**src/rtl/sja1000_frame_loader.sv**
```systemverilog
// -----------------------------------------------------------------------------
// sja1000_frame_loader
//
// Sequencer in front of an SJA1000-compatible CAN controller running in
// PeliCAN (extended) mode. It accepts one frame descriptor, writes the frame
// into the controller TX buffer, requests transmission, then waits for the
// interrupt, reads the Interrupt Register and reports how the frame ended.
//
// Ports
//   clk_i, res_n            clock, asynchronous active-low reset
//   frm_valid_i/frm_ready_o descriptor handshake (accepted on valid & ready)
//   frm_ext_i, frm_rtr_i,
//   frm_id_i, frm_dlc_i,
//   frm_data_i              descriptor fields; frm_data_i[63:56] is data byte 0
//   tx_we_o/addr_o/data_o   TX buffer byte write port (offsets 0..12)
//   reg_we_o/addr_write_o/
//   reg_data_o              register write port (command register writes)
//   reg_re_o/addr_read_o    register read strobe; reg_data_i valid next cycle
//   irq_ni, bus_off_i       controller interrupt (active low), bus-off flag
//   done_o                  one-cycle completion pulse
//   status_o                {timeout, error, ok}, held until the next accept
// -----------------------------------------------------------------------------
module sja1000_frame_loader #(
   parameter int TIMEOUT_CYC = 2000000,
   parameter int TO_W        = 21
) (
   input  logic        clk_i,
   input  logic        res_n,
   input  logic        frm_valid_i,
   output logic        frm_ready_o,
   input  logic        frm_ext_i,
   input  logic        frm_rtr_i,
   input  logic [28:0] frm_id_i,
   input  logic [3:0]  frm_dlc_i,
   input  logic [63:0] frm_data_i,
   output logic        tx_we_o,
   output logic [3:0]  tx_addr_o,
   output logic [7:0]  tx_data_o,
   output logic        reg_we_o,
   output logic [7:0]  reg_addr_write_o,
   output logic [7:0]  reg_data_o,
   output logic        reg_re_o,
   output logic [7:0]  reg_addr_read_o,
   input  logic [7:0]  reg_data_i,
   input  logic        irq_ni,
   input  logic        bus_off_i,
   output logic        done_o,
   output logic [2:0]  status_o
);

   typedef enum logic [2:0] {
      S_IDLE, S_LOAD, S_CMD, S_WAIT, S_RD, S_EVAL, S_ABORT, S_DONE
   } state_t;

   localparam logic [7:0] ADDR_CMD = 8'd1;
   localparam logic [7:0] ADDR_IR  = 8'd3;
   localparam logic [7:0] CMD_TR   = 8'h01;
   localparam logic [7:0] CMD_AT   = 8'h02;

   state_t            state_q, state_d;
   logic [3:0]        idx_q, idx_d;
   logic [TO_W-1:0]   to_cnt_q, to_cnt_d;
   logic              ext_q, ext_d;
   logic              rtr_q, rtr_d;
   logic [28:0]       id_q, id_d;
   logic [3:0]        dlc_q, dlc_d;
   logic [63:0]       data_q, data_d;
   logic [2:0]        status_q, status_d;

   // Derived from the latched descriptor, not the live inputs.
   logic [3:0]  id_len;
   logic [3:0]  n_data;
   logic [3:0]  last_idx;
   logic [31:0] id_word;
   logic [31:0] id_shift;
   logic [1:0]  id_sel;
   logic [3:0]  data_idx;
   logic [63:0] data_shift;
   logic [7:0]  load_byte;

   // NOTE: every signal written below gets its default first, so no path
   // through the case statement can leave one unassigned and infer a latch.
   always_comb begin
      state_d  = state_q;
      idx_d    = idx_q;
      to_cnt_d = to_cnt_q;
      ext_d    = ext_q;
      rtr_d    = rtr_q;
      id_d     = id_q;
      dlc_d    = dlc_q;
      data_d   = data_q;
      status_d = status_q;

      frm_ready_o      = 1'b0;
      tx_we_o          = 1'b0;
      tx_addr_o        = 4'd0;
      tx_data_o        = 8'd0;
      reg_we_o         = 1'b0;
      reg_addr_write_o = 8'd0;
      reg_data_o       = 8'd0;
      reg_re_o         = 1'b0;
      reg_addr_read_o  = 8'd0;
      done_o           = 1'b0;

      // DLC 9..15 still carries only 8 data bytes; remote frames carry none.
      id_len   = ext_q ? 4'd4 : 4'd2;
      n_data   = rtr_q ? 4'd0 : ((dlc_q > 4'd8) ? 4'd8 : dlc_q);
      last_idx = id_len + n_data;

      // ID left-aligned in a 32-bit word; byte k of the ID field is then
      // simply the top byte after shifting left by k bytes. Offset 4 wraps
      // the 2-bit selector to 3, which is the last extended ID byte.
      id_word    = ext_q ? {id_q, 3'b000} : {id_q[10:0], 5'b00000, 16'h0000};
      id_sel     = idx_q[1:0] - 2'd1;
      id_shift   = id_word << {id_sel, 3'b000};
      data_idx   = idx_q - id_len - 4'd1;
      data_shift = data_q << {data_idx[2:0], 3'b000};

      if (idx_q == 4'd0)
         load_byte = {ext_q, rtr_q, 2'b00, dlc_q};
      else if (idx_q <= id_len)
         load_byte = id_shift[31:24];
      else
         load_byte = data_shift[63:56];

      case (state_q)
         S_IDLE: begin
            frm_ready_o = 1'b1;
            if (frm_valid_i) begin
               ext_d    = frm_ext_i;
               rtr_d    = frm_rtr_i;
               id_d     = frm_id_i;
               dlc_d    = frm_dlc_i;
               data_d   = frm_data_i;
               status_d = 3'b000;
               idx_d    = 4'd0;
               state_d  = S_LOAD;
            end
         end
         S_LOAD: begin
            tx_we_o   = 1'b1;
            tx_addr_o = idx_q;
            tx_data_o = load_byte;
            if (idx_q == last_idx)
               state_d = S_CMD;
            else
               idx_d = idx_q + 4'd1;
         end
         S_CMD: begin
            reg_we_o         = 1'b1;
            reg_addr_write_o = ADDR_CMD;
            reg_data_o       = CMD_TR;
            to_cnt_d         = '0;
            state_d          = S_WAIT;
         end
         S_WAIT: begin
            to_cnt_d = to_cnt_q + 1'b1;
            if (bus_off_i) begin
               status_d = 3'b010;
               state_d  = S_DONE;
            // >= rather than == so a limit crossed during RD/EVAL still aborts.
            end else if (to_cnt_q >= TO_W'(TIMEOUT_CYC - 1)) begin
               state_d = S_ABORT;
            end else if (!irq_ni) begin
               state_d = S_RD;
            end
         end
         S_RD: begin
            to_cnt_d        = to_cnt_q + 1'b1;
            reg_re_o        = 1'b1;
            reg_addr_read_o = ADDR_IR;
            state_d         = S_EVAL;
         end
         S_EVAL: begin
            to_cnt_d = to_cnt_q + 1'b1;
            if (reg_data_i[1]) begin
               status_d = 3'b001;
               state_d  = S_DONE;
            end else if (reg_data_i[7] && bus_off_i) begin
               status_d = 3'b010;
               state_d  = S_DONE;
            end else begin
               // RI/ALI/EPI only: the controller retries on its own.
               state_d = S_WAIT;
            end
         end
         S_ABORT: begin
            reg_we_o         = 1'b1;
            reg_addr_write_o = ADDR_CMD;
            reg_data_o       = CMD_AT;
            status_d         = 3'b100;
            state_d          = S_DONE;
         end
         S_DONE: begin
            done_o  = 1'b1;
            state_d = S_IDLE;
         end
         default: state_d = S_IDLE;
      endcase
   end

   assign status_o = status_q;

   // NOTE: state is updated with non-blocking assignments so every flop
   // samples the values from before this edge, independent of block order.
   always_ff @(posedge clk_i or negedge res_n) begin
      if (!res_n) begin
         state_q  <= S_IDLE;
         idx_q    <= 4'd0;
         to_cnt_q <= '0;
         ext_q    <= 1'b0;
         rtr_q    <= 1'b0;
         id_q     <= 29'd0;
         dlc_q    <= 4'd0;
         data_q   <= 64'd0;
         status_q <= 3'b000;
      end else begin
         state_q  <= state_d;
         idx_q    <= idx_d;
         to_cnt_q <= to_cnt_d;
         ext_q    <= ext_d;
         rtr_q    <= rtr_d;
         id_q     <= id_d;
         dlc_q    <= dlc_d;
         data_q   <= data_d;
         status_q <= status_d;
      end
   end

endmodule
```
**config.mk**
```make
export PLATFORM = ihp-sg13g2
export DESIGN_NAME = sja1000_frame_loader
export DESIGN_NICKNAME = d
export VERILOG_FILES = /design/src/rtl/sja1000_frame_loader.sv
export SDC_FILE = /design/constraint.sdc
export NUM_CORES = 1
export LEC_CHECK = 0
export ABC_AREA = 1
export BUFFER_PORTS_ARGS = -buffer_cell sg13g2_buf_1
export CAP_MARGIN = 20
export CORE_ASPECT_RATIO = 0.75
export CORE_MARGIN = 25
export CORE_UTILIZATION = 30
export DETAILED_ROUTE_END_ITERATION = 10
export PLACE_DENSITY = 0.47
export REMOVE_ABC_BUFFERS = 1
export SLEW_MARGIN = 10
export SYNTH_ARGS = -nofsm -noshare
export SYNTH_HDL_FRONTEND = slang
export SYNTH_SLANG_ARGS = --single-unit
```
**constraint.sdc**
```tcl
create_clock -name clk_i -period 1.7 [get_ports clk_i]
set_input_delay 0.255 -clock clk_i [delete_from_list [all_inputs] [get_ports clk_i]]
set_output_delay 0.255 -clock clk_i [all_outputs]
set_load 0.01 [all_outputs]
```
# [Word level (Yosys, flattened, before mapping)]
# Index checks and enable logic that the tools add are counted.
# Widths: inputs -> output; s select.
[classes] shifts=2 n_reduce_logical=12 add_sub_neg=6 order_cmp=3 eq_ne=14 n_mux=33
[op_table] cell="$shl 64x6->64" n=1
[op_table] cell="$pmux 21 s2" n=1
[op_table] cell="$mux 3" n=12
[op_table] cell="$mux 32" n=1
[op_table] cell="$shl 32x5->32" n=1
[op_table] cell="$mux 8" n=3
[op_table] cell="$pmux 3 s8" n=1
[op_table] cell="$add 21x1->21 const B" n=1
[op_table] cell="$ge 21x21->1 const B" n=1
[op_table] cell="$mux 4" n=5
[op_table] cell="$eq 3x3->1 const B" n=4
[op_table] cell="$pmux 3 s4" n=1
[op_table] cell="$ne 2x2->1 const B" n=4
[op_table] cell="$pmux 4 s2" n=1
[op_table] cell="$eq 3x2->1 const B" n=2
[op_table] cell="$mux 1" n=6
[op_table] cell="$reduce_and 3->1" n=2
[op_table] cell="$add 3x4->4" n=1
[op_table] cell="$add 4x1->4 const B" n=1
[op_table] cell="$eq 4x4->1" n=1
[op_table] cell="$gt 4x4->1 const B" n=1
[op_table] cell="$le 4x3->1" n=1
[op_table] cell="$logic_not 4->1" n=1
[op_table] cell="$ne 4x4->1 const B" n=1
[op_table] cell="other kinds (15)" n=16
[totals] in_bits=112 regBits=130 out_inout_bits=44 wordCells=79

# [Depth between registers and ports, before layout]
# Gate-level depths: netlist of run 1.
[depth] word_depth=7 mapped_depth=12

# [Worst setup path before layout of run 1]
# Ideal clock, no wire load.
[synth_timing] path_type="reg-to-output" startpoint="reg idx_q[1]" endpoint="out tx_data_o[6]" required_time_ns=1.445 slack_ns=0.122 stages_incl_launch_ff=10 t_arrival_ns=1.323 path_cell_list="dfrbpq_1 buf_1 xnor2_1 nor2_1 nor2_1 buf_1 nand2b_1 nand3_1 nand3_1 a221oi_1"
[synth_between] elab_chain_len=6 elab_cells_between_ends=10 classes_between="add/sub: 3; order compare: 1; shift: 2; mux: 3; reduce/logical: 1"
[synth_lines] element="start: declaration" line_no="61" rtl="logic [3:0] idx_q, idx_d;"
[synth_lines] element="start signal: assignment" line_no="219" rtl="idx_q <= idx_d;"
[synth_lines] element="$sub 3x3->3" line_no="116" rtl="data_idx = idx_q - id_len - 4'd1;"
[synth_lines] element="$sub 3x1->3" line_no="116"
[synth_lines] element="$shl 64x6->64" line_no="117" rtl="data_shift = data_q << {data_idx[2:0], 3'b000};"
[synth_lines] element="$mux 8" line_no="121" rtl="else if (idx_q <= id_len)"
[synth_lines] element="$mux 8 *" line_no="119" rtl="if (idx_q == 4'd0)"
[synth_lines] element="$mux 8 *" line_no="126" rtl="case (state_q)"
[synth_lines] element="end: declaration" line_no="38" rtl="output logic [7:0] tx_data_o,"
# Every way passes the cells marked *; elsewhere a longest branch is shown, timed or not.

# [Worst setup path after layout of run 1]
[layout_timing] startpoint="reg idx_q[1]" endpoint="out tx_data_o[3]"
# Same word-level chain as after synthesis.

==> results.tsv, run 1 <==
metric	value	unit
worst reg2reg path endpoint	to_cnt_q[19]	
Post-DRT Antenna Nets	0	
Finish-stage setup viols	8	
Hold Crit Depth	2	
filler instances	2439	
DRT iter0 DRCs	146	
Crit Path Max Fanout	5	
Die Width	280	µm
Slew HR	90.2	%
count leader, synth	dfrbpq_1	
Pleak	1580	nW
Slew Limit Fails	0	
Final period util	112	%
R2R Setup Slk	0.18	ns
Primary FF master, synth	dfrbpq_1	
Final Worst Setup Slack	-0.209	ns
Metal3 wire length	14.7	mm
WL/cell	30.6	µm
Hold Slack	0.0746	ns
ANT cells	0	
WS Path Type	flop to output port	
first-pass GRT wire length	42.3	mm
crit end category	output port	
Worst Reg-to-Reg Cells	11	
Critical Path RT	1.44	ns
post-synth top area share	53.7	%
largest net degree at the start of global routing	17	
drt pass-1 iters	4	
WL Metal2	13.7	mm
GR Overflow Total	0	
fraction of layout cells with a size suffix above 1	13.4	%
Metal4 routed WL	185	µm
Clock Skews	0.00827	ns
Die Ht	222	µm
Peak VDD IR	22.4	mV
htree depth	5	
number of tapcells	0	
HPWL after DPL	22.9	mm
area growth from synthesis to layout	28.9	%
IO Count	156	
Internal	11.2	mW
root cell of the clock tree	buf_8	
Vias/cell	5.65	
drt drc	0	
gr usage total	6.15	%
Mapped Cells	670	
antenna violations before repair	0	
Synth area leaders	dfrbpq_1, mux2_1, a21oi_1	
Startpoint Class	flop	
Hold Crit Start	frm_data_i[23]	
RSZ-0062 raised after global routing	yes	
Initial Util	30.4	%
vias in the first global route	6070	
total negative setup slack	-1.25	ns
Commonest cells post-synth	dfrbpq_1, mux2_1, buf_1	
Seq pwr share	42.3	%
Seq/Total Area, Yosys	53.7	%
worst skew pair latency	0.37	ns
post-layout util	39.3	%
routed wire length	28.5	mm
max cap viols	0	
YS warnings	1	
CTS tree	built	
clock share of power	25.5	%
Hold Path Sink	data_q[23]	
combinational share of power	32.2	%
clk sinks	130	
outcome	complete, but fails checks	
Fmax	524	MHz
fin crit period	1.91	ns
Psw	4.17	mW
sw frac	27.1	%
Mean Syn Cell Area	17.7	µm²
gpl congestion	0.545	
port bufs	130	
Tightest Pin Transition	0.245	ns
area leader, netlist	dfrbpq_1	
Synth cell types	27	
CP arrival	1.65	ns
Core ar.	38900	µm²
Yosys reg bits	130	
Critical R2R Launch	to_cnt_q[2]	
synthesized area	11900	µm²
hold buffer count at cts	0	
final hold vios	0	
Pwr Density	1010	nW/µm²
Min-Delay Path Class	input port to flop	
max-fanout violation count	1	
dpl ws	0.0359	ns
Die ar.	62100	µm²
Clock transition at path regs	0.02	ns
failing checks	max-fanout violations, negative setup slack	
Site Rows	45	
Via Count	5268	
CTS buffer count	49	
nets	1044	
CTS Buffer Depth	3	
==> through the flow <==
step / instances / power [mW] / area, µm²
floorplan: 633 / 9.44 / 11600
global placement: 872 / 11.2 / 13500
detailed placement: 872 / 11.2 / 13500
CTS: 931 / 15.5 / 15300
global route: 932 / 16.3 / 15300
finish: 932 / 15.4 / 15300
==> critical path, stage by stage, from the launching register on <==
cell	delay, ns
dfrbpq_2	0.19
buf_8	0.08
nor2_2	0.07
inv_2	0.04
a21oi_2	0.08
xnor2_1	0.12
inv_1	0.07
buf_2	0.10
nand3_1	0.05
nand3_1	0.10
a221oi_1	0.24
buf_2	0.15
==> flip-flops by register name, indices dropped and copies added (netlist names) <==
signal and flops:
data_q 64, dlc_q 4, ext_q 1, id_q 29
idx_q 4, rtr_q 1, state_q 3, status_o 3
to_cnt_q 21
==> metal layers <==
layer / GRT usage (%) / part of all wire [%]
Metal2: 13.0 / 48
Metal3: 11.6 / 51
Metal4: 0 / 0.65
Metal5: 0 / 0
==> worst max-delay path by stage <==
stage / from / to / slack (ns) / cells past startpoint
2_1_floorplan: state_q[2] / idx_q[3] / -1.81 / 6
5_1_grt: ext_q / tx_data_o[3] / -0.39 / 10
4_1_cts: idx_q[1] / tx_data_o[3] / -0.28 / 11
3_5_place_dp: idx_q[0] / tx_data_o[5] / 0.04 / 10
3_3_place_gp: idx_q[0] / tx_data_o[5] / 0.03 / 10
6_report: idx_q[1] / tx_data_o[3] / -0.21 / 11
==> layout by cell type, fill, tap and decap left out, types with 32 or more instances in the layout <==
| cell | Yosys | layout |
|---|---|---|
| buf_1 | 54 | 208 |
| dfrbpq_1 | 130 | 124 |
| mux2_1 | 92 | 92 |
| inv_1 | 52 | 49 |
| buf_8 | 0 | 46 |
| nand2_1 | 47 | 45 |
| a21oi_1 | 52 | 44 |
| nand3_1 | 41 | 41 |
| nor2_1 | 44 | 39 |
| a22oi_1 | 34 | 34 |
| o21ai_1 | 32 | 32 |
==> power groups by stage <==
stage | clock, mW | sequential [mW] | combinational (mW)
after floorplan | 0 | 6.38 | 3.05
after global placement | 0 | 6.54 | 4.62
after detailed placement | 0 | 6.53 | 4.64
after CTS | 3.99 | 6.53 | 5.03
after global routing | 4.14 | 6.64 | 5.53
final | 3.93 | 6.51 | 4.95
==> final cells by class <==
cell class | count | area, µm² | share of cell area [%]
Sequential cell | 130 | 6380 | 41.7
Clock inverter | 2 | 10.9 | 0.0712
Tie cell | 19 | 138 | 0.902
Multi-Input combinational cell | 430 | 4860 | 31.8
Timing Repair Buffer | 248 | 2090 | 13.7
Clock buffer | 49 | 1500 | 9.84
Inverter | 54 | 307 | 2.01
==> logic make-up after synthesis <==
| group | after synthesis | share of synthesized area (%) |
|---|---|---|
| other | 1 | 0.0612 |
| buffers and inverters | 109 | 5.94 |
| AO/OA/AOI/OAI | 127 | 10.6 |
| flip-flops | 130 | 53.7 |
| multiplexers | 92 | 14.1 |
| XOR/XNOR | 8 | 0.979 |
| AND/OR/NAND/NOR | 203 | 14.7 |
==> timing repair <==
item                       in CTS  in global routing
setup endpoints to repair       8                 16
pin swaps                      15                  5
hold endpoints to repair        0                  0
setup buffers                   8                  1
gates resized for setup        41                  8
gates cloned                    0                  0
No activity file was read; power rests on OpenSTA's default activity.
==> run 2: changes to the inputs <==
--- a/config.mk
+++ b/config.mk
@@ -12,7 +12,7 @@
 export CORE_MARGIN = 25
 export CORE_UTILIZATION = 30
 export DETAILED_ROUTE_END_ITERATION = 10
-export PLACE_DENSITY = 0.47
+export PLACE_DENSITY_LB_ADDON = 0.3
 export REMOVE_ABC_BUFFERS = 1
 export SLEW_MARGIN = 10
 export SYNTH_ARGS = -nofsm -noshare
==> results.tsv, run 2 (synthesis gave the netlist of run 1 again) <==
metric	value	unit
Largest regs	data_q x64, id_q x29, to_cnt_q x21	
htree depth	5	
Crit path max-delay family	compound AO/OA/AOI/OAI gates	
nets	1061	
final hold vios	0	
dpl ws	0.0264	ns
max-fanout violation count	1	
number of tapcells	0	
cells along the critical path	buf_8 -> inv_1 -> nor2_2 -> buf_1 -> nand2_1 -> a22oi_1 -> a21oi_1 -> a221oi_1 -> buf_2	
Peak VDD IR	13.5	mV
WS Path Type	flop to output port	
gr usage total	6.29	%
Crit Path Max Fanout	6	
Site Rows	45	
Core ar.	38900	µm²
Pleak	1570	nW
Final period util	112	%
drt pass-1 iters	4	
HPWL after DPL	23.2	mm
clk sinks	130	
Pwr Density	1010	nW/µm²
Vias/cell	5.62	
WL/cell	30.5	µm
Min-Delay Path Class	input port to flop	
fin crit period	1.91	ns
Clock transition at path regs	0.02	ns
max cap viols	0	
crit end category	output port	
Clock Skews	0.00538	ns
Layout Cells excl Fill	949	
largest net degree at the start of global routing	17	
first-pass GRT wire length	43.1	mm
vias in the first global route	5977	
Startpoint Class	flop	
Tightest Pin Transition	0.311	ns
Fmax	525	MHz
root cell of the clock tree	buf_8	
IO Count	156	
total negative setup slack	-1.22	ns
Final Worst Setup Slack	-0.207	ns
max reg flops	64	
Worst Reg-to-Reg Cells	12	
CTS tree	built	
port bufs	130	
ANT cells	0	
end of the critical path	tx_data_o[3]	
Die Width	280	µm
CTS Buffer Depth	3	
Slew Limit Fails	0	
Final Power	15.7	mW
worst skew pair latency	0.37	ns
failing checks	max-fanout violations, negative setup slack	
RSZ-0062 raised after global routing	yes	
outcome	complete, but fails checks	
Die ar.	62100	µm²
routed wire length	28.9	mm
Slowest cell on crit path	a221oi_1	
Critical R2R Launch	to_cnt_q[2]	
area growth from synthesis to layout	31.2	%
commonest non-fill, non-tap cell in the layout	buf_1	
Reg with most FFs	data_q	
antenna violations before repair	0	
worst reg2reg path endpoint	to_cnt_q[19]	
GR Overflow Total	0	
Die Ht	222	µm
DP Cell Count	875	
fraction of layout cells with a size suffix above 1	16.4	%
Post-DRT Antenna Nets	0	
CP arrival	1.65	ns
Via Count	5335	
CTS buffer count	49	
Slew HR	87.6	%
CP startpoint	idx_q[0]	
drt drc	0	
Worst path depth	9	
Buf/Inv on CP	4	
Finish-stage setup viols	8	
Initial Util	30.4	%
Critical Path RT	1.44	ns
crit-path max cell delay	0.23	ns
gpl congestion	0.552	
most frequent cells in the layout	buf_1, dfrbpq_1, mux2_1	
R2R Setup Slk	0.14	ns
DRT iter0 DRCs	199	
==> run 2: cell types whose count changed in the layout (fill, tap and decap cells not counted), moves of 2 or more <==
cell and change:
inv_4 +2, buf_2 +19, buf_4 +9, buf_1 -13, buf_8 +2
==> run 2: worst min path at each step <==
stage	to	start	cells past startpoint	slack, ns
2_1_floorplan	to_cnt_q[2]	to_cnt_q[2]	2	0.27
3_3_place_gp	status_o[1]	status_o[1]	2	0.28
3_5_place_dp	status_o[0]	status_o[0]	2	0.28
4_1_cts	id_q[17]	frm_id_i[17]	2	0.03
5_1_grt	data_q[21]	frm_data_i[21]	2	0.03
6_report	dlc_q[3]	frm_dlc_i[3]	3	0.06
==> run 2: what timing repair did <==
action / in CTS / in global routing
hold buffers: 0 / 0
hold endpoints to repair: 0 / 0
gates resized for setup: 57 / 15
endpoints found under the setup margin: 8 / 18
setup buffers: 20 / 5
pin swaps: 23 / 17
==> run 2: report_power, final <==
group	switching, mW	internal (mW)	total (mW)
clock	1.13	2.79	3.92
sequential	0.526	5.98	6.51
combinational	2.60	2.65	5.25
total	4.25	11.4	15.7
==> run 2: through the flow <==
stage	hold WS [ns]	utilization [%]	instance area, µm²
3_5_place_dp	0.279	34.8	13500
6_report	0.0609	40.0	15600
4_1_cts	0.0279	39.7	15500
5_1_grt	0.0252	40.0	15600
2_1_floorplan	0.268	-	11600
3_3_place_gp	0.276	34.8	13500
==> run 2: tightest hold or removal path, cell delays in order <==
cell	delay (ns)
buf_1	0.05
nor2_1	0.06
a21oi_1	0.03
==> run 2: layout make-up <==
class	count	area [µm²]
fill	2412	23400
timing repair buffer	265	2350
tie	19	138
sequential	130	6380
inverter	54	316
clock inverter	2	10.9
clock buffer	49	1500
multi-input combinational	430	4860
==> run 2: layer usage <==
layer   routed length (µm)  share of wire, %  GRT usage (%)  vias up
Metal4                 304               1.1              0        0
Metal3               14900                52           11.7       44
Metal1                   -                 -              -     2944
Metal2               13700                47           13.6     2347
Metal5                   0                 0              0        -
==> run 3: changes to the inputs <==
--- a/config.mk
+++ b/config.mk
@@ -18,3 +18,4 @@
 export SYNTH_ARGS = -nofsm -noshare
 export SYNTH_HDL_FRONTEND = slang
 export SYNTH_SLANG_ARGS = --single-unit
+export TNS_END_PERCENT = 20
==> results.tsv, run 3 (synthesis gave the netlist of run 1 again) <==
metric	value	unit
Slew Limit Fails	0	
area growth from synthesis to layout	29.4	%
Peak VDD IR	17.3	mV
Worst Reg-to-Reg Cells	10	
crit-path max cell delay	0.20	ns
Hold Crit Depth	3	
vias in the first global route	5934	
Critical Path RT	1.44	ns
Metal3 usage	11.6	%
Crit path max-delay family	buffers and inverters	
Layout Cells excl Fill	943	
GR Overflow Total	0	
Largest regs	data_q x64, id_q x29, to_cnt_q x21	
Pwr Density	998	nW/µm²
Vias/cell	5.64	
Die Width	280	µm
CP arrival	1.65	ns
Metal4 global-route usage	0	%
RSZ-0062 raised after global routing	yes	
hold buffer count at cts	0	
CTS Buffer Depth	3	
drt drc	0	
max reg flops	64	
HPWL after DPL	23.2	mm
Core ar.	38900	µm²
gpl congestion	0.552	
gr usage total	6.26	%
combinational share of power	32.0	%
Fmax	526	MHz
fraction of layout cells with a size suffix above 1	15.4	%
Seq pwr share	42.4	%
root cell of the clock tree	buf_8	
CTS tree	built	
WS Path Type	flop to output port	
Site Rows	45	
htree depth	5	
filler instances	2442	
GR peak layer	Metal2	
Post-DRT Antenna Nets	0	
Reg with most FFs	data_q	
DP Cell Count	875	
DRT iter0 DRCs	165	
failing checks	max-fanout violations, negative setup slack	
R2R Setup Slk	0.15	ns
clk sinks	130	
Die Ht	222	µm
most frequent cells in the layout	buf_1, dfrbpq_1, mux2_1	
Slew HR	87.2	%
Metal2 Use GR	13.6	%
number of tapcells	0	
Initial Util	30.4	%
outcome	complete, but fails checks	
largest net degree at the start of global routing	17	
Internal	11.1	mW
Worst path depth	11	
routed wire length	28.9	mm
worst skew pair latency	0.37	ns
Hold Crit Start	frm_dlc_i[3]	
Die ar.	62100	µm²
drt pass-1 iters	4	
clock share of power	25.6	%
cell mode on critical path	buf_2	
max-fanout violation count	1	
Psw	4.19	mW
max cap viols	0	
cells along the critical path	xnor2_1 -> buf_2 -> nor2_2 -> nor2_2 -> buf_2 -> buf_2 -> nand2b_1 -> nand3_1 -> nand3_1 -> a221oi_1 -> buf_2	
Min-Delay Path Class	input port to flop	
CTS buffer count	49	
Tightest Pin Transition	0.320	ns
Clock Skews	0.00720	ns
Hold Path Sink	dlc_q[3]	
worst reg2reg path endpoint	to_cnt_q[20]	
Hold Slack	0.0605	ns
nets	1055	
ANT cells	0	
IO Count	156	
first-pass GRT wire length	42.9	mm
Final period util	112	%
Crit Path Max Fanout	7	
port bufs	130	
sw frac	27.4	%
Slowest cell on crit path	dfrbpq_2	
Clock transition at path regs	0.02	ns
Critical R2R Launch	to_cnt_q[1]	
crit end category	output port	
Finish-stage setup viols	8	
fin crit period	1.90	ns
WL/cell	30.6	µm
Pleak	1570	nW
commonest non-fill, non-tap cell in the layout	buf_1	
Buf/Inv on CP	4	
final hold vios	0	
antenna violations before repair	0	
Startpoint Class	flop	
Via Count	5320	
Final Worst Setup Slack	-0.202	ns
## run 3: changes by cell type in the layout (fill, tap and decap cells not counted), moves of 2 or more
cell,previous run,this run
inv_1,48,50
buf_4,15,17
buf_8,48,38
dfrbpq_1,125,127
dfrbpq_2,5,3
inv_4,2,0
buf_2,40,42
## run 3: repair_timing
item,in CTS,in global routing
resized for setup,31,16
pin swaps,9,10
setup buffers,12,6
endpoints found under the setup margin,8,16
endpoints found under the hold margin,0,0
## run 3: worst max-delay path by stage
| stage | start | endpoint |
|---|---|---|
| after floorplan | state_q[2] | idx_q[3] |
| after global placement | idx_q[1] | tx_data_o[5] |
| after detailed placement | ext_q | tx_data_o[5] |
| after CTS | ext_q | tx_data_o[3] |
| after global routing | ext_q | tx_data_o[3] |
| final | ext_q | tx_data_o[6] |
## run 3: area by class of cell
type	instances	area, µm²	share of cell area, %
Clock buffer	49	1500	9.80
Tie cell	19	138	0.898
Sequential cell	130	6370	41.5
Timing Repair Buffer	259	2160	14.1
Multi-Input combinational cell	430	4860	31.6
Clock inverter	2	10.9	0.0709
Inverter	54	305	1.99
## run 3: per-layer routing
layer | vias up | share of wire [%] | wire length (µm)
Metal2 | 2348 | 48 | 13800
Metal3 | 46 | 51 | 14900
Metal4 | 0 | 0.75 | 217
Metal1 | 2926 | - | -
Metal5 | - | 0 | 0
## run 3: worst min-delay path, stage by stage
cell and delay, ns:
buf_1 0.05, nor2_1 0.06, a21oi_1 0.03
## run 3: stage by stage
stage	TNS [ns]	instance area [µm²]	utilization (%)	setup WS, ns	power [mW]
CTS	-2.03	15300	39.2	-0.280	15.3
detailed placement	0	13500	34.8	0.0264	11.0
global route	-3.03	15300	39.4	-0.393	16.2
finish	-1.35	15300	39.4	-0.202	15.3
global placement	0	13500	34.8	0.0252	11.0
floorplan	-154.35	11600	-	-1.81	9.44
## run 3: power by group through the flow
| stage | Combinational [mW] | Sequential (mW) | Clock, mW |
|---|---|---|---|
| 3_5_place_dp | 4.52 | 6.52 | 0 |
| 6_report | 4.90 | 6.50 | 3.92 |
| 3_3_place_gp | 4.49 | 6.52 | 0 |
| 4_1_cts | 4.83 | 6.51 | 3.96 |
| 2_1_floorplan | 3.05 | 6.38 | 0 |
| 5_1_grt | 5.47 | 6.62 | 4.13 |
